This run uses the IHP SG13G2 PDK with a modified .lib file. The gates' delay, capacitance and power values were changed, so the results differ from those of the original IHP SG13G2. The other PDK files (.lef, .gds, wire RC) are unchanged.

$ cat src/rtl/usb_personality_pkg.sv
// rtl/usb_personality_pkg.sv - shared personality codes, error codes and ctrl FSM encoding
package usb_personality_pkg;

    localparam int NUM_PERSONALITIES = 5;

    localparam logic [2:0] PERS_GREASEWEAZLE = 3'd0;
    localparam logic [2:0] PERS_KRYOFLUX     = 3'd1;
    localparam logic [2:0] PERS_FLUXENGINE   = 3'd2;
    localparam logic [2:0] PERS_MSC          = 3'd3;
    localparam logic [2:0] PERS_MSC_RAW      = 3'd4;

    localparam logic [1:0] ERR_NONE     = 2'd0;
    localparam logic [1:0] ERR_RANGE    = 2'd1;
    localparam logic [1:0] ERR_TIMEOUT  = 2'd2;
    localparam logic [1:0] ERR_MISMATCH = 2'd3;

    typedef enum logic [2:0] {
        ST_IDLE       = 3'd0,
        ST_CHECK      = 3'd1,
        ST_REQUEST    = 3'd2,
        ST_WAIT_ACK   = 3'd3,
        ST_DISCONNECT = 3'd4,
        ST_DONE       = 3'd5,
        ST_ERROR      = 3'd6
    } ctrl_state_t;

endpackage

$ cat src/rtl/usb_personality_ctrl.sv
// rtl/usb_personality_ctrl.sv - personality-switch initiator with ack timeout, retry and soft-disconnect hold
module usb_personality_ctrl #(
    parameter int NUM_PERSONALITIES   = usb_personality_pkg::NUM_PERSONALITIES,
    parameter int DEFAULT_PERSONALITY = 4,
    parameter int TIMEOUT_CYCLES      = 1024,
    parameter int MAX_RETRIES         = 2,
    parameter int DISCONNECT_CYCLES   = 1000
) (
    input  logic       clk,
    input  logic       rst_n,
    input  logic       cmd_valid,
    input  logic [2:0] cmd_sel,
    output logic       cmd_ready,
    output logic [2:0] personality_sel,
    output logic       personality_switch,
    input  logic       switch_complete,
    input  logic [2:0] active_personality,
    input  logic       personality_valid,
    output logic       usb_disconnect,
    output logic       done,
    output logic       busy,
    output logic [1:0] last_error,
    output logic [7:0] switch_count,
    output logic [2:0] ctrl_state
);
    import usb_personality_pkg::*;

    localparam logic [3:0]  NUM_PERS     = 4'(NUM_PERSONALITIES);
    localparam logic [2:0]  DEFAULT_SEL  = 3'(DEFAULT_PERSONALITY);
    localparam logic [15:0] TIMEOUT_LOAD = 16'(TIMEOUT_CYCLES - 1);
    localparam logic [15:0] DISC_LOAD    = 16'(DISCONNECT_CYCLES - 1);
    localparam logic [2:0]  RETRY_MAX    = 3'(MAX_RETRIES);

    ctrl_state_t state, state_n;
    logic [15:0] cnt, cnt_n;
    logic [2:0]  retries, retries_n;
    logic [2:0]  target, target_n;
    logic [2:0]  sel_q, sel_n;
    logic [1:0]  err_q, err_n;
    logic [7:0]  count_q, count_n;
    logic        via_disc, via_disc_n;

    always_ff @(posedge clk) begin
        if (!rst_n) begin
            state    <= ST_IDLE;
            cnt      <= '0;
            retries  <= '0;
            target   <= '0;
            sel_q    <= DEFAULT_SEL;
            err_q    <= ERR_NONE;
            count_q  <= '0;
            via_disc <= 1'b0;
        end else begin
            state    <= state_n;
            cnt      <= cnt_n;
            retries  <= retries_n;
            target   <= target_n;
            sel_q    <= sel_n;
            err_q    <= err_n;
            count_q  <= count_n;
            via_disc <= via_disc_n;
        end
    end

    always_comb begin
        state_n            = state;
        cnt_n              = cnt;
        retries_n          = retries;
        target_n           = target;
        sel_n              = sel_q;
        err_n              = err_q;
        count_n            = count_q;
        via_disc_n         = via_disc;
        cmd_ready          = 1'b0;
        personality_switch = 1'b0;
        usb_disconnect     = 1'b0;
        done               = 1'b0;

        case (state)
            ST_IDLE: begin
                cmd_ready = personality_valid;
                if (cmd_valid && personality_valid) begin
                    target_n   = cmd_sel;
                    err_n      = ERR_NONE;
                    retries_n  = '0;
                    via_disc_n = 1'b0;
                    state_n    = ST_CHECK;
                end
            end
            ST_CHECK: begin
                if ({1'b0, target} >= NUM_PERS) begin
                    err_n   = ERR_RANGE;
                    state_n = ST_ERROR;
                end else if (target == active_personality) begin
                    state_n = ST_DONE;
                end else begin
                    // Load the select ahead of the pulse so the mux samples a settled code.
                    sel_n   = target;
                    state_n = ST_REQUEST;
                end
            end
            ST_REQUEST: begin
                personality_switch = 1'b1;
                sel_n              = target;
                cnt_n              = TIMEOUT_LOAD;
                state_n            = ST_WAIT_ACK;
            end
            ST_WAIT_ACK: begin
                // An ack landing on the expiry cycle still counts as success.
                if (switch_complete) begin
                    if (active_personality == target) begin
                        cnt_n      = DISC_LOAD;
                        via_disc_n = 1'b1;
                        state_n    = ST_DISCONNECT;
                    end else begin
                        err_n   = ERR_MISMATCH;
                        state_n = ST_ERROR;
                    end
                end else if (cnt == '0) begin
                    if (retries < RETRY_MAX) begin
                        retries_n = retries + 3'd1;
                        state_n   = ST_REQUEST;
                    end else begin
                        err_n   = ERR_TIMEOUT;
                        state_n = ST_ERROR;
                    end
                end else begin
                    cnt_n = cnt - 16'd1;
                end
            end
            ST_DISCONNECT: begin
                usb_disconnect = 1'b1;
                if (cnt == '0) begin
                    state_n = ST_DONE;
                end else begin
                    cnt_n = cnt - 16'd1;
                end
            end
            ST_DONE: begin
                done = 1'b1;
                if (via_disc && (count_q != 8'hFF)) begin
                    count_n = count_q + 8'd1;
                end
                state_n = ST_IDLE;
            end
            ST_ERROR: begin
                done    = 1'b1;
                state_n = ST_IDLE;
            end
            default: state_n = ST_IDLE;
        endcase
    end

    assign busy            = (state != ST_IDLE);
    assign ctrl_state      = state;
    assign personality_sel = sel_q;
    assign last_error      = err_q;
    assign switch_count    = count_q;

endmodule

$ cat config.mk
export PLATFORM = ihp-sg13g2
export DESIGN_NAME = usb_personality_ctrl
export DESIGN_NICKNAME = d
export VERILOG_FILES = /design/src/rtl/usb_personality_pkg.sv /design/src/rtl/usb_personality_ctrl.sv
export SDC_FILE = /design/constraint.sdc
export NUM_CORES = 1
export LEC_CHECK = 0
export ABC_AREA = 1
export BUFFER_PORTS_ARGS = -buffer_cell sg13g2_buf_1
export CAP_MARGIN = 5
export CELL_PAD_IN_SITES_DETAIL_PLACEMENT = 2
export CELL_PAD_IN_SITES_GLOBAL_PLACEMENT = 2
export CORE_UTILIZATION = 33
export CTS_BUF_LIST = sg13g2_buf_16
export CTS_CLUSTER_SIZE = 8
export DETAILED_ROUTE_END_ITERATION = 8
export GPL_TIMING_DRIVEN = 0
export LIB_FILES = /design/modified/sg13g2_stdcell_typ_1p20V_25C.lib
export PLACE_DENSITY = 0.77
export SYNTH_ARGS = -nofsm -noshare
export SYNTH_HDL_FRONTEND = slang
export SYNTH_SLANG_ARGS = --single-unit
$ cat constraint.sdc
create_clock -name clk -period 1.95 [get_ports clk]
set_input_delay 0.195 -clock clk [delete_from_list [all_inputs] [get_ports clk]]
set_output_delay 0.195 -clock clk [all_outputs]
set_load 0.05 [all_outputs]
$ cat ihp-sg13g2_excerpts/config.mk
# From ihp-sg13g2/config.mk (excerpt)
# A value set with ?= is a default, which the design's own settings replace.
export DONT_USE_CELLS += \
sg13g2_lgcp_1 \
sg13g2_sighold \
sg13g2_slgcp_1 \
sg13g2_dfrbp_2
export MIN_ROUTING_LAYER    ?= Metal2
export MAX_ROUTING_LAYER    ?= Metal5
$ cat ihp-sg13g2_excerpts/tech.lef
# From ihp-sg13g2/lef/sg13g2_tech.lef (excerpt)
LAYER Metal2
  TYPE ROUTING ;
  DIRECTION VERTICAL ;
  PITCH 0.48 ;
  WIDTH 0.20 ;
END Metal2
LAYER Metal3
  TYPE ROUTING ;
  DIRECTION HORIZONTAL ;
  PITCH 0.42 ;
  WIDTH 0.20 ;
END Metal3
LAYER Metal4
  TYPE ROUTING ;
  DIRECTION VERTICAL ;
  PITCH 0.48 ;
  WIDTH 0.20 ;
END Metal4
LAYER Metal5
  TYPE ROUTING ;
  DIRECTION HORIZONTAL ;
  PITCH 0.42 ;
  WIDTH 0.20 ;
END Metal5
# From ihp-sg13g2/lef/sg13g2_stdcell.lef (excerpt)
SITE CoreSite
  CLASS CORE ;
  SIZE 0.48 BY 3.78 ;
END CoreSite
$ cat ihp-sg13g2_excerpts/setRC.tcl
# From ihp-sg13g2/setRC.tcl (excerpt)
# Resistance in kohm and capacitance in pF, per um of wire. Final timing uses extracted values instead.
set_layer_rc -layer Metal2 -resistance 2.53519E-03 -capacitance 1.69121E-04
set_layer_rc -layer Metal3 -resistance 1.54329E-03 -capacitance 1.82832E-04
set_layer_rc -layer Metal4 -resistance 6.31424E-04 -capacitance 1.66454E-04
set_layer_rc -layer Metal5 -resistance 6.84051E-04 -capacitance 8.57431E-05
set_wire_rc -signal -resistance 2.07259E-03 -capacitance 1.73072E-04
set_wire_rc -clock -resistance 2.48603E-03 -capacitance 1.44812E-04
$ cat ihp-sg13g2_excerpts/modified/cells.lib
/* Modified .lib (not the original IHP SG13G2 values) */
/* An excerpt, not the whole library; the values are the modified ones that the flow read. It holds,
   for a selection of cell families, the type with the most total area after synthesis of run 1. It
   also covers part of the worst setup path after synthesis of run 1. Some of that path's arcs have
   their delay table, with only the index points near the path's slews and loads. Further tables are
   examples, with their first few index points only. Other cells, attributes and tables are omitted.
   */
/* /design/modified/sg13g2_stdcell_typ_1p20V_25C.lib (modified) */
library (sg13g2_stdcell_typ_1p20V_25C) {
  delay_model : table_lookup;
  capacitive_load_unit (1,pf);
  leakage_power_unit : "1pW";
  time_unit : "1ns";
  voltage_unit : "1V";
  input_threshold_pct_fall : 50;
  input_threshold_pct_rise : 50;
  nom_voltage : 1.2;
  output_threshold_pct_fall : 50;
  output_threshold_pct_rise : 50;
  slew_lower_threshold_pct_fall : 20;
  slew_lower_threshold_pct_rise : 20;
  slew_upper_threshold_pct_fall : 80;
  slew_upper_threshold_pct_rise : 80;
  power_lut_template (POWER_7x7ds1) {
    variable_1 : input_transition_time;
    variable_2 : total_output_net_capacitance;
  }
  lu_table_template (TIMING_DELAY_7x7ds1) {
    variable_1 : input_net_transition;
    variable_2 : total_output_net_capacitance;
  }
  power_lut_template (passive_POWER_7x1ds1) {
    variable_1 : input_transition_time;
  }
  cell (sg13g2_a21oi_1) {
    area : 9.072;
    cell_leakage_power : 125.925;
    pin (Y) {
      direction : "output";
      function : "!((A1*A2)+B1)";
      timing () {
        related_pin : "A1";
        timing_sense : negative_unate;
        timing_type : combinational;
        cell_fall (TIMING_DELAY_7x7ds1) {
          index_1 ("0.0966, 0.174, 0.3294");
          index_2 ("0.001, 0.0234, 0.039");
          values ( \
            "0.0528471, 0.135741, 0.185486", \
            "0.0668871, 0.164192, 0.216704", \
            "0.0863363, 0.209249, 0.270414" \
          );
        }
      }
      internal_power () {
        related_pin : "B1";
        rise_power (POWER_7x7ds1) {
          index_1 ("0.0186, 0.0966");
          index_2 ("0.001, 0.0234");
          values ( \
            "0.00231502, 0.00277691", \
            "0.00225366, 0.00252001" \
          );
        }
      }
    }
    pin (A1) {
      direction : "input";
      capacitance : 0.00331531;
    }
    pin (A2) {
      direction : "input";
      capacitance : 0.00335444;
    }
    pin (B1) {
      direction : "input";
      capacitance : 0.00316612;
    }
  }
  cell (sg13g2_and2_1) {
    area : 9.072;
    cell_leakage_power : 85.3182;
    pin (X) {
      direction : "output";
      function : "(A*B)";
      timing () {
        related_pin : "A";
        timing_sense : positive_unate;
        timing_type : combinational;
        cell_rise (TIMING_DELAY_7x7ds1) {
          index_1 ("0.0186, 0.0966");
          index_2 ("0.001, 0.0234");
          values ( \
            "0.0576788, 0.117521", \
            "0.0856839, 0.146373" \
          );
        }
      }
    }
    pin (A) {
      direction : "input";
      capacitance : 0.00277139;
    }
    pin (B) {
      direction : "input";
      capacitance : 0.00276437;
    }
  }
  cell (sg13g2_buf_1) {
    area : 7.2576;
    cell_leakage_power : 63.9839;
    pin (X) {
      direction : "output";
      function : "A";
      timing () {
        related_pin : "A";
        timing_sense : positive_unate;
        timing_type : combinational;
        cell_rise (TIMING_DELAY_7x7ds1) {
          index_1 ("0.0186, 0.0966, 0.174");
          index_2 ("0.001, 0.0234, 0.039");
          values ( \
            "0.0501979, 0.116468, 0.16048", \
            "0.083804, 0.15072, 0.194804", \
            "0.104826, 0.172487, 0.216486" \
          );
        }
      }
    }
    pin (A) {
      direction : "input";
      capacitance : 0.00276134;
    }
  }
  cell (sg13g2_dfrbpq_1) {
    area : 48.9888;
    cell_leakage_power : 336.941;
    pin (Q) {
      direction : "output";
      function : "IQ";
      timing () {
        related_pin : "CLK";
        timing_sense : non_unate;
        timing_type : rising_edge;
        cell_rise (TIMING_DELAY_7x7ds1) {
          index_1 ("0.0186, 0.0966, 0.174");
          index_2 ("0.0648, 0.108");
          values ( \
            "0.457969, 0.620546", \
            "0.509519, 0.672203", \
            "0.544234, 0.706868" \
          );
        }
      }
    }
    pin (CLK) {
      direction : "input";
      capacitance : 0.00274198;
      internal_power () {
        rise_power (passive_POWER_7x1ds1) {
          index_1 ("0.0186, 0.0966");
          values ( \
            "0.0115991, 0.0111935" \
          );
        }
      }
    }
    pin (D) {
      direction : "input";
      capacitance : 0.00140542;
    }
    pin (RESET_B) {
      direction : "input";
      capacitance : 0.00503579;
    }
    ff (IQ,IQN) {
      clear : "RESET_B'";
      clocked_on : "CLK";
      next_state : "D";
    }
  }
  cell (sg13g2_inv_1) {
    area : 5.4432;
    cell_leakage_power : 49.7725;
    pin (Y) {
      direction : "output";
      function : "!(A)";
      timing () {
        related_pin : "A";
        timing_sense : negative_unate;
        timing_type : combinational;
        cell_fall (TIMING_DELAY_7x7ds1) {
          index_1 ("0.0186, 0.0966, 0.174, 0.3294, 0.6408");
          index_2 ("0.001, 0.0234");
          values ( \
            "0.0153105, 0.0555541", \
            "0.0305568, 0.0907445", \
            "0.0388132, 0.116959", \
            "0.0492554, 0.156187", \
            "0.0635761, 0.214131" \
          );
        }
      }
      internal_power () {
        related_pin : "A";
        rise_power (POWER_7x7ds1) {
          index_1 ("0.0186, 0.0966");
          index_2 ("0.001, 0.0234, 0.039");
          values ( \
            "0.00217127, 0.00279212, 0.00278358", \
            "0.00217063, 0.00244652, 0.00255614" \
          );
        }
      }
    }
    pin (A) {
      direction : "input";
      capacitance : 0.00318287;
    }
  }
  cell (sg13g2_nand2_1) {
    area : 7.2576;
    cell_leakage_power : 53.6221;
    pin (Y) {
      direction : "output";
      function : "!(A*B)";
      timing () {
        related_pin : "A";
        timing_sense : negative_unate;
        timing_type : combinational;
        cell_rise (TIMING_DELAY_7x7ds1) {
          index_1 ("0.0186, 0.0966");
          index_2 ("0.001, 0.0234");
          values ( \
            "0.0245354, 0.0938091", \
            "0.047202, 0.139874" \
          );
        }
      }
    }
    pin (A) {
      direction : "input";
      capacitance : 0.00360741;
    }
    pin (B) {
      direction : "input";
      capacitance : 0.00372265;
    }
  }
  cell (sg13g2_nor2_1) {
    area : 7.2576;
    cell_leakage_power : 53.9003;
    pin (Y) {
      direction : "output";
      function : "!(A+B)";
      timing () {
        related_pin : "B";
        timing_sense : negative_unate;
        timing_type : combinational;
        cell_fall (TIMING_DELAY_7x7ds1) {
          index_1 ("0.3294, 0.6408");
          index_2 ("0.001, 0.0234");
          values ( \
            "0.0798883, 0.238448", \
            "0.101295, 0.325711" \
          );
        }
      }
    }
    pin (A) {
      direction : "input";
      capacitance : 0.00383126;
    }
    pin (B) {
      direction : "input";
      capacitance : 0.00367802;
    }
  }
  cell (sg13g2_o21ai_1) {
    area : 9.072;
    cell_leakage_power : 75.984;
    pin (Y) {
      direction : "output";
      function : "!((A1+A2)*B1)";
      timing () {
        related_pin : "A1";
        timing_sense : negative_unate;
        timing_type : combinational;
        cell_rise (TIMING_DELAY_7x7ds1) {
          index_1 ("0.0186, 0.0966");
          index_2 ("0.001, 0.0234");
          values ( \
            "0.0868939, 0.290715", \
            "0.123953, 0.332842" \
          );
        }
      }
    }
    pin (A1) {
      direction : "input";
      capacitance : 0.00380985;
    }
    pin (A2) {
      direction : "input";
      capacitance : 0.00377488;
    }
    pin (B1) {
      direction : "input";
      capacitance : 0.00362688;
    }
  }
  cell (sg13g2_tiehi) {
    area : 7.2576;
    cell_leakage_power : 36.001;
    pin (L_HI) {
      direction : "output";
      function : "1";
    }
  }
  cell (sg13g2_xnor2_1) {
    area : 14.5152;
    cell_leakage_power : 183.081;
    pin (Y) {
      direction : "output";
      function : "!(A^B)";
      timing () {
        related_pin : "A";
        timing_sense : non_unate;
        timing_type : combinational;
        cell_rise (TIMING_DELAY_7x7ds1) {
          index_1 ("0.0186, 0.0966");
          index_2 ("0.001, 0.0234");
          values ( \
            "0.055484, 0.190143", \
            "0.0835766, 0.222955" \
          );
        }
      }
    }
    pin (A) {
      direction : "input";
      capacitance : 0.0069148;
    }
    pin (B) {
      direction : "input";
      capacitance : 0.00625862;
    }
  }
}
The following results are with the modified .lib, not the original.
======== Yosys cells after proc, flatten, opt, wreduce, memory -nomap -nowiden ========
Index checks and enable logic that the tools add are counted.
cells by class
  reduce and logical (&&, ||, !) cells .... 18
  equal/unequal tests ..................... 23
  multiplexer cells ....................... 36
  bitwise gates (word level) .............. 0
  shifts and indexed selects .............. 0
  add/subtract/negate cells ............... 3
  multiply operators ...................... 0
  $lt $le $gt $ge ......................... 2
  div/mod/pow operators ................... 0
operators by type and width
  cell                                                  number
  2-to-1 mux 16 bit                                     3
  one-hot mux 16 bit (3 select lines)                   1
  2-to-1 mux 3 bit                                      13
  inequality test 2 bit (second input constant)         10
  logical NOT 16 bit                                    1
  subtractor 16 x 1 -> 16 bit (second input constant)   1
  one-hot mux 3 bit (5 select lines)                    1
  2-to-1 mux 2 bit                                      7
  inequality test 3 bit (second input constant)         4
  one-hot mux 3 bit (2 select lines)                    2
  equality test 3 bit (second input constant)           3
  nonzero test 3 bit                                    3
  adder 8 x 1 -> 8 bit (second input constant)          1
  inequality test 8 bit (second input constant)         1
  2-to-1 mux 1 bit                                      7
  equality test 3 x 2 -> 1 bit (second input constant)  2
  equality test 3 bit                                   2
  one-hot mux 2 bit (3 select lines)                    1
  AND reduction 2 bit                                   3
  AND reduction 3 bit                                   2
  AND reduction 6 bit                                   1
  AND reduction 5 bit                                   1
  AND reduction 4 bit                                   1
  nonzero test 2 bit                                    2
  other kinds (8)                                       9
word-level totals
  output and inout bits ................... 21
  ROM bits ................................ 0
  register bits after elaboration ......... 39
  memories kept ........................... 0
  latch bits .............................. 0
  word-level logic and storage cells ...... 90
  bits in writable memories ............... 0
  input bits .............................. 11

======== Longest topological paths before layout ========
Gate-level depths: netlist of run 1.
  word-level depth ........................ 5
  mapped depth ............................ 13
  gate-level depth less buffers ........... 13

======== Worst setup path before layout of run 1 ========
No wires, ideal clock.
  kind .................................... reg-to-reg
  start point ............................. register state[2] (netlist: ctrl_state[2])
  end point ............................... register cnt[10]
  period minus slack after synthesis ...... 2034 ps
  setup slack ............................. -84 ps
  stages on the path, launching flop included .. 11
  arrival time ............................ 1857 ps
  required time ........................... 1773 ps
  cells stage by stage .................... dfrbpq_1 -> inv_1 -> nor2_1 -> nor2_1 -> nor2_1 -> inv_1 -> nand2_1 -> buf_1 -> a21oi_1 -> nor2b_1 -> nor3_1
on the way
  longest elaborated chain between the ends .. 3
  elaborated cells between the ends (all ways) .. 7
  classes of those cells .................. eq/ne: 4; mux: 1; reduce/logical: 2
RTL lines
  what                                                                   line                        text
  start, declared                                                        usb_personality_ctrl.sv:34  ctrl_state_t state, state_n;
  start signal, assigned                                                 usb_personality_ctrl.sv:54  state <= state_n;
  equality test 3 x 2 -> 1 bit or equality test 3 bit (tied branches)    usb_personality_ctrl.sv:79  case (state)
  inequality test 3 bit (no line) or nonzero test 3 bit (tied branches)  --
  AND reduction 2 bit (no line)                                          --
  end signal, assigned                                                   usb_personality_ctrl.sv:55  cnt <= cnt_n;
  end, declared                                                          usb_personality_ctrl.sv:35  logic [15:0] cnt, cnt_n;
Several ways; a longest one is shown, not always the timed one.
A chain may end at the register's enable or synchronous reset.

======== Worst setup path in the final report of run 1 ========
  start point ............................. register cnt[0]
  end point ............................... register err_q[0] (netlist: last_error[0])
on the way
  longest elaborated chain between the ends .. 3
RTL lines
  what                             line                         text
  logical NOT 16 bit               usb_personality_ctrl.sv:119  end else if (cnt == '0) begin
  inequality test 3 bit (no line)  --
  AND reduction 6 bit (no line)    --
  end signal, assigned             usb_personality_ctrl.sv:59   err_q <= err_n;
  end, declared                    usb_personality_ctrl.sv:39   logic [1:0] err_q, err_n;
No other way between the ends.

======== Cells and area after synthesis of run 1, for the excerpt's cell types ========
cells by type
  cell              number  area of all instances (µm²)
  dfrbpq_1          39      1910.6
  a21oi_1           45      408.2
  inv_1             59      321.1
  nor2_1            43      312.1
  xnor2_1           10      145.2
  nand2_1           16      116.1
  and2_1            5       45.4
  buf_1             6       43.5
  o21ai_1           3       27.2
  tiehi             1       7.3
  other types (14)  66      667.7
  total             293     4004.3

======== Worst setup path after synthesis of run 1, arc by arc ========
No wires, ideal clock.
start of the path
  kind .................................... reg-to-reg
  clock arrival at the launching flip-flop .. 0.0000 ns
arc by arc
  cell      arc       edges         input slew (ns)  load capacitance (pF)  arc delay (ns)  arrival at the output (ns)
  dfrbpq_1  CLK to Q  rise to rise  0.0000           0.0722                 0.4737          0.4737
  inv_1     A to Y    rise to fall  0.4065           0.0143                 0.1228          0.5964
  nor2_1    A to Y    fall to rise  0.0921           0.0648                 0.5114          1.1078
  nor2_1    B to Y    rise to fall  0.6257           0.0039                 0.1286          1.2364
  nor2_1    A to Y    fall to rise  0.1179           0.0066                 0.1218          1.3583
  inv_1     A to Y    rise to fall  0.0955           0.0066                 0.0454          1.4037
  nand2_1   A to Y    fall to rise  0.0316           0.0133                 0.0685          1.4722
  buf_1     A to X    rise to rise  0.0847           0.0372                 0.1846          1.6567
  a21oi_1   A1 to Y   rise to fall  0.1612           0.0036                 0.0755          1.7323
  nor2b_1   A to Y    fall to rise  0.0509           0.0038                 0.0719          1.8042
  nor3_1    B to Y    rise to fall  0.0652           0.0014                 0.0526          1.8568
at the end point
  arrival time ............................ 1.8568 ns
  required time ........................... 1.7726 ns
  setup slack ............................. -0.0842 ns

The following results are with the modified .lib, not the original.
==> impl_metrics.csv, run 1 <==
group,metric,value,unit
die,start_util,34.6,%
yosys,synth.distinct_cells,24,
yosys,yosys_warnings,1,
die,tap_cells,0,
finish,n_fill_cell,817,
setup_path,cp-start-kind,"flip-flop",
setup_path,crit_path_end,"last_error[0]",
setup_path,worstSetupPathType,"reg2reg",
setup_path,r2r_start,"cnt[0]",
clock_network,clk_pin_slew,20,ps
die,core,0.0116,mm2
global_routing,antenna_found_initial,0,
yosys,synth_area,0.00400,mm2
power,powerDensity,896,mW/mm2
clock_network,postCtsHoldBufs,0,
clock_network,root_buffer,"buf_16",
yosys,synth-seq-cells,39,
finish,fin_nets,417,
detailed_routing,routed-via-count,2079,
yosys,yosysMostFrequentCell,"inv_1",
detailed_routing,avgRoutedWirePerCell,22.4,um
place,port_buffers,31,
yosys,synth_area_leaders,"dfrbpq_1 48%, a21oi_1 10%, inv_1 8.0%",
timing,post-route-min-period,1890,ps
clock_network,cts_buffer_depth,2,
setup_path,path_max_fanout,8,
setup_path,arrival,1890,ps
run,drv_cap,0,
detailed_routing,via_per_inst,5.13,
yosys,synth_common_cells,"59 x inv_1, 45 x a21oi_1, 43 x nor2_1, 39 x dfrbpq_1, 29 x nor3_1",
setup_path,r2r_cells,11,
clock_network,clk_latency,170,ps
power,peakVddDrop,7.11,mV
setup_path,cp-end-kind,"flip-flop",
die,die_w,145,um
detailed_routing,ant_nets,0,
finish,antennaDiodeCount,0,
power,p_leak,256,nW
yosys,yosysSeqAreaShare,47.7,%
detailed_routing,drtIter0Drc,101,
global_routing,grt_overflow,0,
timing,max_freq,529,MHz
detailed_routing,drc,0,
place,gp_congestion,0.496,
setup_path,required,1950,ps
die,rows,28,
timing,slew_headroom,86.0,%
clock_network,cts_inserted_buffers,9,
global_routing,grtUsageTotal,6.07,%
timing,tns,0,ps
timing,rsz0062_at_grt,"yes",
timing,finClkSkew,1.31,ps
worst_hold_path,hold_class,"in2reg",
detailed_routing,wl,9060,um
yosys,synthFlopType,"dfrbpq_1",
timing,drv_slew,0,
die,die_h,145,um
timing,min_period_over_period,96.9,%
global_routing,grt_pass1_wl,14500,um
global_routing,first_global_vias,2297,
clock_network,cts.sinks,39,
yosys,synthCells,293,
finish,layout.cells.non_filler,405,
outcome,status,"finished, final reports clean",
place,dp_hpwl,6830,um
setup_path,crit_start,"cnt[0]",
die,ioPinCount,32,
yosys,yosysTopAreaCellShare,47.7,%
clock_network,cts_tree,"built",
timing,final_hold_viol_count,0,
yosys,yosys.area.top_type,"dfrbpq_1",
timing,setup_viol,0,
place,dp_cells,369,
die,dieArea,0.0211,mm2
timing,fanout_violations,0,
power,power,4.70,mW
timing,tightest_slew,351,ps
finish,drive_above_1_share,9.63,%
setup_path,r2r_end,"last_error[0]",
finish,area_delta_synth_final,30.9,%
detailed_routing,dr.pass1.iters,4,
clock_network,cts_max_level,3,
setup_path,r2r_slack,60,ps
yosys,avgSynthCellArea,13.7,um2
global_routing,grt_max_degree,9,
==> layout make-up <==
cell class                 instances  area, um2  area share [%]
inverter                          59        323            6.16
tie                               39        283            5.40
multi-input combinational        188       1780            34.0
sequential                        39       1910            36.5
clock buffer                       9        408            7.79
buffer                             6       45.4           0.865
clock inverter                     1       5.44           0.104
timing repair buffer              64        483            9.21
==> cell families after synthesis <==
kind of cell	Yosys count	share of synthesized area, %
other	1	0.181
buffers and inverters	65	9.11
DFF	39	47.7
and+or+nand+nor	124	26.4
xor gates and xnor gates	13	4.71
AOI/OAI and AO/OA	51	11.9
==> power by group <==
| part | switching, mW | internal (mW) | total, mW |
|---|---|---|---|
| Clock | 0.286 | 0.671 | 0.958 |
| Combinational | 1.28 | 0.912 | 2.20 |
| Sequential | 0.100 | 1.44 | 1.54 |
| Total | 1.67 | 3.03 | 4.70 |
==> flip-flops by register name, summed over array words and instances, names as in the netlist <==
signal,count
cnt,16
switch_count,8
ctrl_state,3
personality_sel,3
retries,3
target,3
last_error,2
via_disc,1
==> worst max-delay path, cell delays in order, from the launching register on <==
cell and delay [ps]:
dfrbpq_2 250, nor2_2 90, nand4_1 180, nor3_2 170, nand4_1 200, nor2b_1 180
nand4_1 210, buf_2 140, buf_4 100, a21oi_2 60, nand2b_1 70, a21oi_1 60
==> cell usage in the layout (no fill, tap or decap), types with 7 or more instances in the layout <==
cell	count
buf_1	62
buf_16	9
nand2_1	15
a21oi_1	39
nor2_1	41
tiehi	39
buf_2	7
dfrbpq_1	37
nor3_1	27
xnor2_1	10
a21oi_2	7
inv_1	59
==> metal layers <==
metal   share of wire (%)  vias to the layer above  track usage (%)  wire [um]
Metal1                  -                     1151                -          -
Metal5                  0                        -                0          0
Metal3                 40                        6             8.84       3600
Metal4               0.53                        0                0         48
Metal2                 60                      922             16.4       5410
==> stage by stage <==
stage / cell area [um2] / hold slack [ps] / util (%) / setup WS (ps)
after global placement: 4520 / 349 / 39.0 / -306
final: 5240 / 214 / 45.3 / 60.4
after detailed placement: 4570 / 354 / 39.4 / -414
after global routing: 5240 / 206 / 45.3 / -137
after floorplan: 4290 / 305 / - / 60.8
after CTS: 5120 / 202 / 44.2 / 3.91
==> how the worst min path moves through the flow <==
stage	from	end	slack (ps)	cells after the start
final	rst_n	cnt[12]	210	3
after global routing	rst_n	cnt[12]	210	3
after CTS	rst_n	cnt[12]	200	3
after detailed placement	retries[0]	retries[0]	350	1
after global placement	retries[0]	retries[0]	350	1
after floorplan	rst_n	cnt[12]	310	2
==> what timing repair did <==
action | CTS | global route
setup buffers | 15 | 13
pin swaps | 8 | 13
setup endpoints to repair | 23 | 22
gates resized for setup | 8 | 11
No activity file was read; power rests on OpenSTA's default activity.
==> run 2, diff against run 1 <==
- SETUP_SLACK_MARGIN: unset -> 0.2
The following results are with the modified .lib, not the original.
==> impl_metrics.csv, run 2 (synthesis gave the netlist of run 1 again) <==
group,metric,value,unit
outcome,status,"finished, final reports clean",
finish,drive_above_1_share,16.5,%
global_routing,antenna_found_initial,0,
clock_network,root_buffer,"buf_16",
place,dp_slack,-261,ps
timing,rsz0062_at_grt,"yes",
place,port_buffers,31,
setup_path,r2r_start,"cnt[0]",
setup_path,worstPathBufferInverterCount,5,
global_routing,grt_pass1_wl,14700,um
setup_path,arrival,1900,ps
timing,fanout_violations,0,
power,peakVddDrop,10.1,mV
setup_path,slowest_stage,"dfrbpq_2",
setup_path,r2r_cells,15,
timing,fin_hold_ws,218,ps
die,rows,28,
finish,final_common_cell,"inv_1",
detailed_routing,avgRoutedWirePerCell,23.3,um
detailed_routing,dr.pass1.iters,4,
setup_path,path_max_fanout,3,
finish,largest_register,"cnt",
power,clock_power_share,19.5,%
finish,finalInstanceArea,0.00545,mm2
worst_hold_path,hold_class,"in2reg",
timing,setup_viol,0,
clock_network,cts_buffer_depth,2,
detailed_routing,via_per_inst,5.12,
setup_path,cp_common_cell,"nor2b_2",
die,die_h,145,um
die,tap_cells,0,
timing,post-route-min-period,1890,ps
power,powerDensity,936,mW/mm2
timing,final_hold_viol_count,0,
finish,antennaDiodeCount,0,
worst_hold_path,hp-start,"rst_n",
global_routing,grt_max_degree,9,
power,power.switching,1.88,mW
detailed_routing,drtIter0Drc,129,
finish,area_delta_synth_final,36.0,%
setup_path,cpPeakStageDelay,260,ps
clock_network,cts.sinks,39,
timing,finClkSkew,1.85,ps
die,core,0.0116,mm2
clock_network,cts_tree,"built",
power,switching_share,36.8,%
clock_network,cts_inserted_buffers,9,
detailed_routing,ant_nets,0,
global_routing,grtUsageTotal,6.20,%
die,start_util,34.6,%
detailed_routing,routed-via-count,2108,
power,power_frac_seq,30.6,%
global_routing,first_global_vias,2303,
setup_path,required,1960,ps
timing,tns,0,ps
place,dp_hpwl,6740,um
finish,final_cell_mix,"62 x inv_1, 60 x buf_1, 40 x nor2_1",
finish,n_fill_cell,810,
power,p_leak,249,nW
setup_path,r2r_end,"last_error[0]",
timing,min_period_over_period,97.1,%
detailed_routing,drc,0,
timing,drv_slew,0,
finish,seqCellArea,0.00192,mm2
power,p_int,3.22,mW
timing,max_freq,528,MHz
detailed_routing,wl,9600,um
worst_hold_path,hold_depth,3,
timing,slew_headroom,84.9,%
finish,fin_nets,418,
place,placed_area,0.00458,mm2
clock_network,cts_max_level,3,
worst_hold_path,holdPathEnd,"cnt[12]",
die,dieArea,0.0211,mm2
timing,worst_slack,56.5,ps
setup_path,critPathTopFamily,"simple AND/OR/NAND/NOR gates",
run,drv_cap,0,
setup_path,r2r_slack,60,ps
clock_network,clk_latency,170,ps
global_routing,grt_overflow,0,
timing,tightest_slew,378,ps
setup_path,path_cells,"nor2_2 > nand4_1 > buf_2 > buf_1 > nor2b_2 > nand4_1 > nor2b_2 > nand3_1 > nor2b_2 > buf_2 > a21oi_2 > inv_2 > a21oi_1 > inv_1 > a21oi_2",
setup_path,cp-start-kind,"flip-flop",
die,ioPinCount,32,
place,gp_congestion,0.492,
setup_path,worstSetupPathType,"reg2reg",
clock_network,clk_pin_slew,20,ps
setup_path,cp-end-kind,"flip-flop",
die,die_w,145,um
power,power,5.10,mW
power,comb_power_share,49.9,%
clock_network,postCtsHoldBufs,0,
finish,multi_input_area,0.00189,mm2
finish,largest_register_ff_count,16,
run 2: changes by cell type in the layout (fill, tap and decap cells not counted), moves of 2 or more:
cell      change
a21oi_1      -11
inv_2         +3
buf_1         -2
nor3_2        +5
nor3_1        -5
a21oi_2      +11
dfrbpq_1      -4
dfrbpq_2      +4
buf_8         +3
inv_1         +3
run 2: stage by stage:
stage / std cells / util [%]
final: 412 / 47.0
after global routing: 412 / 47.0
after CTS: 404 / 45.2
after detailed placement: 369 / 39.6
after global placement: 362 / 39.1
after floorplan: 331 / -
run 2: how the worst max path moves through the flow:
stage	startpoint	end	slack, ps	cells past startpoint
after floorplan	cnt[0]	cnt[10]	100	10
after global placement	cnt[0]	cnt[10]	-220	10
after detailed placement	cnt[0]	cnt[10]	-260	10
after CTS	cnt[1]	cnt[1]	90	13
after global routing	cnt[0]	cnt[7]	-110	13
final	cnt[0]	last_error[0]	60	15
run 2: final cells by class:
class / count / area share (%)
Timing Repair Buffer: 65 / 9.80
Multi-Input combinational cell: 188 / 34.7
Inverter: 59 / 6.03
Tie cell: 39 / 5.20
Clock inverter: 7 / 0.700
Clock buffer: 9 / 7.50
Sequential cell: 39 / 35.3
Buffer: 6 / 0.833
run 2: power by group through the flow:
stage          logic [mW]  registers, mW  clock network [mW]
4_1_cts              2.16           1.55                1.01
6_report             2.54           1.56               0.995
5_1_grt              2.77           1.58                1.05
3_5_place_dp         1.72           1.57                   0
3_3_place_gp         1.67           1.56                   0
2_1_floorplan        1.27           1.63                   0
run 2: metal layers:
metal,share of wire [%],wire length (um),GRT usage (%),vias to the layer above
Metal4,0.19,18,0,0
Metal2,63,6010,17.2,937
Metal1,-,-,-,1163
Metal3,37,3580,8.64,8
Metal5,0,0,0,-
run 2: what timing repair did:
action | 4_1_cts | 5_1_grt
endpoints found under the setup margin | 23 | 23
pin swaps | 11 | 12
endpoints found under the hold margin | 0 | 0
resized for setup | 14 | 29
setup buffers | 19 | 8
run 2: worst register-to-register path, stage by stage, from the launching register on:
cell,delay [ps]
dfrbpq_2,260
nor2_2,90
nand4_1,110
buf_2,130
buf_1,90
nor2b_2,80
nand4_1,190
nor2b_2,140
nand3_1,180
nor2b_2,120
buf_2,130
a21oi_2,50
inv_2,40
a21oi_1,50
inv_1,40
a21oi_2,40
